**src/rtl/range_tracker_param.sv**
```systemverilog
// Streaming min/max tracker over a go/finish session; reports range, min, max or
// midpoint of the samples, with a saturating sample count and session status.
module range_tracker_param #(
  parameter int unsigned WIDTH     = 10,
  parameter int unsigned CNT_WIDTH = 8,
  parameter bit          SIGNED    = 1'b0
) (
  input  logic                 clock,
  input  logic                 reset,
  input  logic [WIDTH-1:0]     data_in,
  input  logic                 go,
  input  logic                 finish,
  input  logic [1:0]           sel,
  output logic [WIDTH-1:0]     result,
  output logic [CNT_WIDTH-1:0] count,
  output logic                 done,
  output logic                 error,
  output logic                 overflow
);

  typedef enum logic [1:0] {StIdle, StReading, StDone, StError} state_e;

  state_e               state_q;
  logic [WIDTH-1:0]     min_q, max_q;
  logic [CNT_WIDTH-1:0] count_q;
  logic                 overflow_q, done_q, error_q;

  logic                 lt_min, gt_max, active;
  logic [WIDTH:0]       min_x, max_x, sum;
  logic [WIDTH-1:0]     range_val, mid_val, sel_val;

  always_comb begin
    if (SIGNED) begin
      lt_min = $signed(data_in) < $signed(min_q);
      gt_max = $signed(data_in) > $signed(max_q);
    end else begin
      lt_min = data_in < min_q;
      gt_max = data_in > max_q;
    end
    // Extend by one bit so the sum keeps its carry (or sign) before halving.
    min_x     = {SIGNED & min_q[WIDTH-1], min_q};
    max_x     = {SIGNED & max_q[WIDTH-1], max_q};
    sum       = min_x + max_x;
    mid_val   = WIDTH'(sum >> 1);
    range_val = max_q - min_q;
    active    = (state_q == StReading) || (state_q == StDone);
    case (sel)
      2'b00:   sel_val = range_val;
      2'b01:   sel_val = min_q;
      2'b10:   sel_val = max_q;
      default: sel_val = mid_val;
    endcase
    result   = active ? sel_val : '0;
    count    = active ? count_q : '0;
    done     = done_q;
    error    = error_q;
    overflow = overflow_q;
  end

  always_ff @(posedge clock) begin
    if (reset) begin
      state_q    <= StIdle;
      min_q      <= '0;
      max_q      <= '0;
      count_q    <= '0;
      overflow_q <= 1'b0;
      done_q     <= 1'b0;
      error_q    <= 1'b0;
    end else begin
      case (state_q)
        StIdle: begin
          if (finish) begin
            state_q <= StError;
            error_q <= 1'b1;
          end else if (go) begin
            state_q    <= StReading;
            min_q      <= data_in;
            max_q      <= data_in;
            count_q    <= CNT_WIDTH'(1);
            overflow_q <= 1'b0;
          end
        end
        StReading: begin
          if (finish) begin
            state_q <= StDone;
            done_q  <= 1'b1;
          end else begin
            if (lt_min) min_q <= data_in;
            if (gt_max) max_q <= data_in;
            if (count_q == {CNT_WIDTH{1'b1}}) overflow_q <= 1'b1;
            else count_q <= count_q + CNT_WIDTH'(1);
          end
        end
        StDone: begin
          if (!finish) begin
            done_q <= 1'b0;
            if (go) begin
              // Back-to-back session: this cycle's sample is the first one.
              state_q    <= StReading;
              min_q      <= data_in;
              max_q      <= data_in;
              count_q    <= CNT_WIDTH'(1);
              overflow_q <= 1'b0;
            end else begin
              state_q    <= StIdle;
              min_q      <= '0;
              max_q      <= '0;
              count_q    <= '0;
              overflow_q <= 1'b0;
            end
          end
        end
        StError: begin
          if (go && !finish) begin
            state_q    <= StReading;
            error_q    <= 1'b0;
            min_q      <= data_in;
            max_q      <= data_in;
            count_q    <= CNT_WIDTH'(1);
            overflow_q <= 1'b0;
          end
        end
        default: begin
          state_q <= StIdle;
        end
      endcase
    end
  end

endmodule
```
**config.mk**
```make
export PLATFORM = asap7
export DESIGN_NAME = range_tracker_param
export DESIGN_NICKNAME = d
export VERILOG_FILES = /design/src/rtl/range_tracker_param.sv
export SDC_FILE = /design/constraint.sdc
export NUM_CORES = 1
export LEC_CHECK = 0
export CELL_PAD_IN_SITES_DETAIL_PLACEMENT = 1
export CELL_PAD_IN_SITES_GLOBAL_PLACEMENT = 1
export CORE_MARGIN = 1.5
export CORE_UTILIZATION = 25
export CORNER = BC
export CTS_CLUSTER_DIAMETER = 20
export DETAILED_ROUTE_END_ITERATION = 8
export DONT_BUFFER_PORTS = 1
export GPL_TIMING_DRIVEN = 1
export PLACE_DENSITY_LB_ADDON = 0.1
export SETUP_SLACK_MARGIN = 10.0
export SLEW_MARGIN = 20
export SYNTH_ARGS = -nofsm -noshare
export SYNTH_HDL_FRONTEND = slang
export SYNTH_SLANG_ARGS = --single-unit
```
**constraint.sdc**
```tcl
# times in ps, capacitances in fF
create_clock -name clock -period 725 [get_ports clock]
set_clock_uncertainty 5 [all_clocks]
set_input_delay 72.5 -clock clock [delete_from_list [all_inputs] [get_ports clock]]
set_output_delay 72.5 -clock clock [all_outputs]
set_load 0.5 [all_outputs]
```
==> results of run 1 <==
==> area by class of cell <==
type	instances	area [um2]	area share
Clock buffer	8	1.05	0.0206
Inverter	27	1.21	0.0237
Multi-Input combinational cell	329	36.1	0.708
Sequential cell	33	9.62	0.189
Tap cell	104	3.03	0.0594
==> path summary, 6_finish.rpt <==
check                                start    endpoint  slack [ps]  cells past startpoint
worst max-delay path              min_q[0]   result[8]         344                     10
worst min-delay path                 reset  state_q[1]          19                      1
worst max register to register    min_q[3]    min_q[7]         470                      7
worst min register to register  count_q[7]  count_q[7]          37                      1
==> through the flow <==
step                      cells  cell area, um2  setup WS [ps]
after floorplan             426            50.4            408
after global placement      493            50.0            395
after detailed placement    493            50.0            392
after CTS                   501            51.0            343
after global routing        501            51.0            334
final                       501            51.0            344
==> critical path, cell delays in order, from the launching register on <==
cell and delay (ps):
DFFHQNx1 58, INVx1 15, AND2x2 19, FAx1 28, OR2x2 30, AO221x1 21
AO21x1 15, OA21x2 15, OA221x2 22, OR4x1 24, AND4x1 13
==> synth_stat cells, types with 2 or more instances <==
library cell  instances  area share
DFFHQNx1             33        0.19
BUFx6f                5       0.014
AO32x1                2      0.0046
OA211x2              11       0.025
OR2x2                17       0.030
OR3x1                13       0.023
OR4x1                 9       0.018
AO21x1               28       0.049
OA222x2               3       0.010
OA21x2               33       0.067
BUFx2                19       0.027
INVx1                25       0.022
AO221x1               3      0.0087
NAND2x1              29       0.050
XNOR2x2              11       0.035
AND3x1               20       0.035
XNOR2x1               4       0.014
AND4x1                7       0.014
AND2x2               18       0.031
XOR2x2               12       0.038
OA221x2               3       0.014
AO22x1                7       0.018
NOR2x1               41       0.071
INVx2                 2      0.0023
BUFx3                 7       0.012
OA22x2                3      0.0087
AO21x2               11       0.022
OAI22x1               6       0.017
AOI21x1               6       0.014
MAJx2                12       0.031
FAx1                  2      0.0081
BUFx4f                6       0.014
XOR2x1                3       0.010
OAI21x1               5       0.012
==> report_power, final <==
part,switching (mW),total [mW],internal [mW]
clock network,0.0258,0.0625,0.0367
logic,0.0561,0.129,0.0728
registers,0.0216,0.0995,0.0779
total,0.104,0.291,0.187
==> routing by layer <==
layer  track usage  wire (um)  vias up
M1               -          -     1409
M2           0.120        574     2000
M3           0.102        587       80
M4          0.0159         65       29
M5          0.0144         41        0
M6               0          0        0
M7               0          0        -
==> state kept, by name (all words and copies together), names as in the netlist <==
name and cells:
count_q 8, done 1, error 1, max_q 10
min_q 10, overflow 1, state_q 2
==> cells by family after synthesis <==
group | Yosys count
fa+ha+maj | 14
simple gates | 158
xor+xnor | 30
buf+inv | 64
compound gates | 127
flops | 33
==> qor.csv, run 1 <==
metric;value;unit
status;complete, no violations;
async_reset_ff_frac;0;
final_net_count;414;
synthesis.area;50.4;um2
setup_viol;0;
grt_pass1_vias;3470;
yosysWarnings;1;
grt_max_degree;28;
die_w;17.2;um
postCtsSetupRepairBufs;0;
gr-total-overflow;0;
htree_levels;2;
io_buffer_count;0;
final_common_cell;NOR2x1;
synth-seq-area-share;0.191;
holdWs;19.5;ps
numCtsBuffers;5;
finalPower;0.291;mW
relSlewSlack;0.676;
holdCritPathClass;in -> reg;
cts_tree;built;
gr-usage-all-layers;0.0520;
min_period;381;ps
syn-instance-count;426;
clock_path_buffers;2;
cp-start-kind;flip-flop;
power_density;5700;nW/um2
die_area;296;um2
wl;1.27;mm
finalCritPeriodShare;0.526;
holdBufCountCts;0;
hold_violations;0;
cp-end-kind;primary output;
ios;37;
drive_above_1_share;0.375;
fin_setup_tns;0;ps
drc;0;
worst_pin_slew;104;ps
p_leak;31.9;nW
antenna_cells;0;
dp_hpwl;967;um
drt_iter0_markers;62;
fillers;1027;
wire_per_inst;2.53;um
layout_common_cells;41 x NOR2x1, 33 x OA21x2, 33 x DFFHQNx1;
synth_adder_area_share;0.0394;
fmax;2620;MHz
clk_pin_slew_worst_paths;17;ps
initial_core_util;0.254;
worstSkewPairLatency;42;ps
ys.flop_type;DFFHQNx1;
grt_pass1_wl;1.94;mm
worstSetupPathType;reg -> out;
maxSlewViolCount;0;
cts_sinks;33;
syn_nets;444;
rsz0062_at_grt;false;
post-route-util;0.257;
synth_cell_types;44;
coreArea;199;um2
antenna_left;0;
crit_path_max_fanout;7;
area_growth;1.30;%
clock_tree.root_cell;BUFx4;
vdd_drop_max;0.940;mV
synth_area_per_cell;0.118;um2
synth_simple_gate_area_share;0.286;
drt_first_pass_iters;3;
maxCapViolations;0;
ys_seq_elements;33;
vias;3518;
gp_congestion;0.541;
worstPathRequired;648;ps
rows;52;
cts.repair.resized;0;
synth_compound_area_frac;0.294;
synth_comb_area_leader;compound AO/OA/AOI/OAI gates;
worst_ep_arrival_time;304;ps
viasPerCell;7.02;
synth_xor_area_frac;0.0975;
dieHeight;17.2;um
Power figures use the tool's default switching activity.
==> inputs of run 2 (changes only) <==
Settings changed: ABC_AREA set to 1.
Clock period 725 ps to 390 ps, I/O delays scaled along.
==> run 2 against run 1 <==
Net effect:
- global-route usage rose by 0.19 points
- die area grew 13%
- total power is 97% higher
- wire length rose by 18%
- non-clock buffer count rose by 3
- setup slack got worse by 270 ps
- critical path depth decreased by 2
- cell count rose by 27%
- sequential cell count stayed put
- sequential power grew 68%
- hold slack lost 13 ps
==> qor.csv, run 2 <==
metric;value;unit;change
fmax;3190;MHz;
drc;0;;unchanged
async_reset_ff_frac;0;;unchanged
vdd_drop_max;2.47;mV;+160%
drive_above_1_share;0.186;;-0.189
crit_chain;INVx2 > FAx1 > NOR2x1 > OA21x2 > NAND2x1 > AND3x1 > OAI21x1 > AOI21x1;;
antenna_cells;0;;unchanged
die_area;333;um2;+13%
htree_levels;2;;unchanged
clkPwrFrac;0.201;;-0.014
finalCritPeriodShare;0.804;;
crit_path_max_fanout;7;;unchanged
critPathMaxStageDelay;60;ps;+3 ps
rows;56;;+7.7%
final_net_count;539;;+30%
yosysWarnings;1;;unchanged
cts_tree;built;;
holdWs;6.76;ps;-12.7 ps
synth_compound_area_frac;0.309;;+0.0154
cp-start-kind;flip-flop;;
synth_top_area_frac;0.165;;-0.0257
ys_seq_elements;33;;unchanged
worstSetupPathType;reg -> out;;
layout_common_cells;82 x NOR2x1, 79 x INVx1, 61 x NAND2x1;;
setup_viol;0;;unchanged
initial_core_util;0.253;;-0.000873
die_w;18.3;um;+6.2%
drt_first_pass_iters;4;;+1
syn_nets;557;;+25%
clk_pin_slew_worst_paths;17;ps;about the same
synth_adder_area_share;0.0138;;-0.0256
ys.flop_type;DFFHQNx1;;
vias;4021;;+14%
gp_congestion;0.551;;+1.7%
drt_iter0_markers;47;;-24%
synthTopCellsByArea;DFFHQNx1 17%, NOR2x1 12%, AOI21x1 11%, OAI21x1 10%, NAND2x1 9.2%;;
wl;1.49;mm;+18%
gr-usage-all-layers;0.0539;;+0.00186
synth.most_common_cell;NOR2x1;;
worstPathRequired;346;ps;-301 ps
stdcell_area;60.6;um2;+19%
cpMaxStageDelayCell;DFFHQNx1;;
placed_area;59.4;um2;+19%
hold_violations;0;;unchanged
io_buffer_count;0;;unchanged
antenna_left;0;;unchanged
viasPerCell;6.34;;-9.7%
synth_simple_gate_area_share;0.338;;+0.0518
worst_ep_arrival_time;270;ps;-34 ps
yosysTopAreaCell;DFFHQNx1;;
synth_cell_types;35;;-20%
worstSkewPairLatency;42;ps;about the same
dp_hpwl;1.25;mm;+29%
fillers;1273;;+24%
ios;37;;unchanged
p_leak;36.5;nW;+15%
combPwrFrac;0.509;;+0.066
cp-end-kind;primary output;;
holdCritPathClass;in -> reg;;
synthesis.area;58.2;um2;+16%
pwr-share-seq;0.290;;-0.052
postCtsSetupRepairBufs;0;;unchanged
area_growth;4.13;%;
final_common_cell;NOR2x1;;
synth_xor_area_frac;0.0689;;-0.0286
grt_max_degree;21;;-25%
fin_setup_tns;0;ps;unchanged
syn-instance-count;539;;+27%
rsz0062_at_grt;false;;
synth_comb_area_leader;simple AND/OR/NAND/NOR gates;;
grt_pass1_vias;4098;;+18%
top_regs;max_q (10), min_q (10), count_q (8);;
maxSlewViolCount;0;;unchanged
swShare;0.432;;+0.0762
cts_sinks;33;;unchanged
clock_path_buffers;2;;unchanged
min_period;314;ps;
grt_pass1_wl;2.28;mm;+17%
synth-seq-area-share;0.165;;-0.0257
worst_pin_slew;127;ps;+22.9 ps
dieHeight;18.3;um;+6.2%
synthTopCellsByCount;82 x NOR2x1, 79 x INVx1, 61 x NAND2x1;;
status;complete, no violations;;
power_density;9480;nW/um2;+66%
clock_tree.root_cell;BUFx4;;
maxCapViolations;0;;unchanged
coreArea;230;um2;+16%
wire_per_inst;2.35;um;-7.0%
relSlewSlack;0.605;;-0.0716
gr-total-overflow;0;;unchanged
numCtsBuffers;5;;unchanged
p_switching;0.248;mW;+140%
synth_area_per_cell;0.108;um2;-8.7%
power.internal;0.326;mW;+74%
[run 2: layout make-up]
cell class / instances / area [um2] / share of cell area
flip-flops and latches: 33 / 9.62 / 0.159
clock buffers: 8 / 1.05 / 0.0173
repair buffers: 3 / 0.233 / 0.00385
multi-input cells: 392 / 42.5 / 0.701
inverters: 86 / 3.95 / 0.0652
well taps: 112 / 3.27 / 0.0539
[run 2: per-stage QoR]
| step | util | setup slack, ps | instances | total power, mW |
|---|---|---|---|---|
| floorplan | - | 140 | 539 | 0.442 |
| global placement | 0.258 | 85.7 | 624 | 0.463 |
| detailed placement | 0.258 | 76.2 | 624 | 0.465 |
| CTS | 0.263 | 73.0 | 634 | 0.581 |
| global route | 0.263 | 63.0 | 634 | 0.597 |
| finish | 0.263 | 76.4 | 634 | 0.574 |
[run 2: power by group through the flow]
stage / Combinational (mW) / Sequential (mW) / Clock (mW)
after detailed placement: 0.294 / 0.171 / 0
after floorplan: 0.291 / 0.151 / 0
after global routing: 0.309 / 0.168 / 0.120
after global placement: 0.292 / 0.171 / 0
after CTS: 0.297 / 0.167 / 0.117
final: 0.293 / 0.167 / 0.115
[run 2: critical path: cells and delay by family, from the launching register on]
family	cells	cell delay (ps)
compound gates	3	42
fa+ha+maj	1	39
buf+inv	1	28
flops	1	60
simple gates	3	55
[run 2: per-layer routing]
layer	track usage	up-vias	wire [um]
M1	-	1669	-
M5	0.00900	0	26
M6	0	0	0
M7	0	-	0
M2	0.118	2240	625
M3	0.115	95	749
M4	0.0180	17	91
[run 2: logic make-up (layout without fill, tap and decap cells)]
kind of cell / Yosys count / count (layout)
and+or+nand+nor: 204 / 204
AOI/OAI and AO/OA: 158 / 158
buffers and inverters: 114 / 97
DFF: 33 / 33
xor gates and xnor gates: 25 / 25
adders and majority gates: 5 / 5
[run 2: what timing repair did]
item                                   4_1_cts  5_1_grt
hold buffers                                 2        0
setup endpoints to repair                    0        0
endpoints found under the hold margin       16        0
resized for setup                            0        0
[run 2: worst paths after layout]
path | to | cells after the start | slack (ps) | from
min reg2reg | count_q[6] | 1 | 31 | count_q[6]
min | state_q[1] | 3 | 7 | go
max reg2reg | max_q[9] | 8 | 80 | state_q[0]
max | result[7] | 8 | 76 | min_q[1]
==> inputs of run 3 (changes only) <==
Settings changed: ABC_AREA 1 to 0.
Clock period 390 ps to 290 ps, I/O delays scaled along.
==> run 3 against run 2 <==
Net effect:
- the flow now finishes with violations (setup timing)
- wire length down 11%
- register-to-register slack got worse by 45 ps
- hold slack worse by 2.9 ps
- non-clock buffer count up 43
- critical path type unchanged
- critical endpoint is now result[8]
- largest power group unchanged
==> qor.csv, run 3 (same netlist as run 1, synthesis figures left out) <==
metric;value;unit;change
violations;setup timing;;
grt_max_degree;27;;+29%
stdcell_area;55.4;um2;-8.5%
htree_levels;2;;unchanged
die_w;17.2;um;-5.8%
setup_ws;-12.0;ps;-88.4 ps
gr-total-overflow;0;;unchanged
die_area;296;um2;-11%
clkPwrFrac;0.247;;+0.046
setup_viol;4;;+4
critical_path_depth;10;;+2
rows;52;;-7.1%
initial_core_util;0.254;;+0.000873
combPwrFrac;0.476;;-0.033
drc;0;;unchanged
final_common_cell;NOR2x1;;
holdCritPathClass;in -> reg;;
cp-end-kind;primary output;;
clock_path_buffers;2;;unchanged
regToRegStartpoint;min_q[2];;
relSlewSlack;0.647;;+0.0425
antenna_left;0;;unchanged
dpl_worst_slack;24.2;ps;-52.0 ps
hold_path_startpoint;finish;;
crit_chain;INVx2 > AND2x4 > FAx1 > AND2x2 > AO221x1 > AO21x1 > OA21x2 > OA221x2 > OR4x1 > AND4x1;;
top_regs;max_q (10), min_q (10), count_q (8);;
worstPathRequired;256;ps;-90 ps
hold_violations;0;;unchanged
reg2reg_depth;8;;unchanged
status;complete, but fails checks;;
finalCritPeriodShare;1.04;;
dp_hpwl;991;um;-21%
rsz0062_at_grt;true;;
io_buffer_count;0;;unchanged
area_growth;10.0;%;
power.internal;0.540;mW;+65%
coreArea;199;um2;-14%
fmax;3310;MHz;
gp_congestion;0.549;;-0.20%
ios;37;;unchanged
grt_pass1_vias;3635;;-11%
grt_pass1_wl;1.99;mm;-13%
wire_per_inst;2.43;um;+3.4%
cts_sinks;33;;unchanged
hold_end;error;;
cp-start-kind;flip-flop;;
post-route-util;0.279;;+0.0159
holdWs;3.87;ps;-2.89 ps
antenna_cells;0;;unchanged
drive_above_1_share;0.465;;+0.279
worstSkewPairLatency;43;ps;about the same
swShare;0.339;;-0.0934
vias;3722;;-7.4%
critPathMaxStageDelay;50;ps;-10 ps
vdd_drop_max;2.62;mV;+5.9%
worst_ep_arrival_time;268;ps;-2 ps
whs_path_depth;2;;-1
finalPower;0.816;mW;+42%
layout_common_cells;41 x NOR2x1, 33 x OA21x2, 32 x BUFx3;;
maxCapViolations;0;;unchanged
dieHeight;17.2;um;-5.8%
r2r_slack;35;ps;-45 ps
min_period;302;ps;
maxSlewViolCount;0;;unchanged
p_switching;0.276;mW;+11%
p_leak;36.8;nW;+0.60%
power_density;14700;nW/um2;+55%
critPathTopFamily;compound AO/OA/AOI/OAI gates;;
drt_first_pass_iters;2;;-2
cpMaxStageDelayCell;DFFHQNx2;;
drt_iter0_markers;60;;+28%
worst_pin_slew;113;ps;-13.6 ps
crit_path_max_fanout;4;;-3
r2r_end;min_q[4];;
clk_pin_slew_worst_paths;18;ps;about the same
pwr-share-seq;0.277;;-0.013
final_net_count;460;;-15%
wl;1.33;mm;-11%
gr-usage-all-layers;0.0532;;-0.000679
clock_tree.root_cell;BUFx4;;
path_buf_inv;1;;unchanged
viasPerCell;6.80;;+7.3%
cts_tree;built;;
placed_area;51.5;um2;-13%
numCtsBuffers;5;;unchanged
worstSetupPathType;reg -> out;;
==> run 3: cell count changes in the layout (fill, tap and decap cells not counted), sizes merged, moves of 14 or more <==
cell,previous run,this run
OR2,2,17
NOR2,85,41
AND3,6,20
BUF,11,54
INV,86,27
NAND3,18,1
OA21,14,33
AOI21,56,6
AO21,21,39
OAI21,51,5
NAND2,62,30
==> run 3: metal layers <==
layer / vias to the layer above / routed length, um / track usage
M2: 2089 / 644 / 0.131
M6: 0 / 0 / 0
M1: 1502 / - / -
M7: - / 0 / 0
M3: 105 / 596 / 0.101
M4: 26 / 54 / 0.0128
M5: 0 / 35 / 0.0134
==> run 3: worst max-delay path by stage <==
| stage | startpoint | to | slack, ps |
|---|---|---|---|
| after global routing | min_q[0] | result[8] | -21 |
| final | min_q[0] | result[8] | -12 |
| after detailed placement | min_q[0] | result[8] | 24 |
| after floorplan | max_q[1] | result[5] | 16 |
| after CTS | min_q[0] | result[8] | -15 |
| after global placement | min_q[0] | result[8] | 29 |
==> run 3: area by class of cell <==
class,count,area [um2]
clock buffers,8,1.41
multi-input cells,329,36.2
flip-flops and latches,33,9.77
inverters,27,1.22
repair buffers,46,3.82
fillers,1076,143
well taps,104,3.03
==> run 3: repair_timing <==
item	4_1_cts	5_1_grt
setup endpoints to repair	7	8
pin swaps	11	6
hold buffers	14	0
setup buffers	11	5
endpoints found under the hold margin	27	0
resized for setup	14	0
==> run 3: power by group through the flow <==
| stage | combinational, mW | sequential, mW | clock [mW] |
|---|---|---|---|
| after floorplan | 0.368 | 0.209 | 0 |
| after global placement | 0.361 | 0.235 | 0 |
| after detailed placement | 0.362 | 0.235 | 0 |
| after CTS | 0.388 | 0.228 | 0.207 |
| after global routing | 0.405 | 0.228 | 0.211 |
| final | 0.388 | 0.226 | 0.202 |
==> run 3: through the flow <==
step / setup TNS (ps) / instances
2_1_floorplan: 0 / 426
3_3_place_gp: 0 / 510
3_5_place_dp: 0 / 510
4_1_cts: -45.9 / 543
5_1_grt: -79.3 / 547
6_report: -32.7 / 547
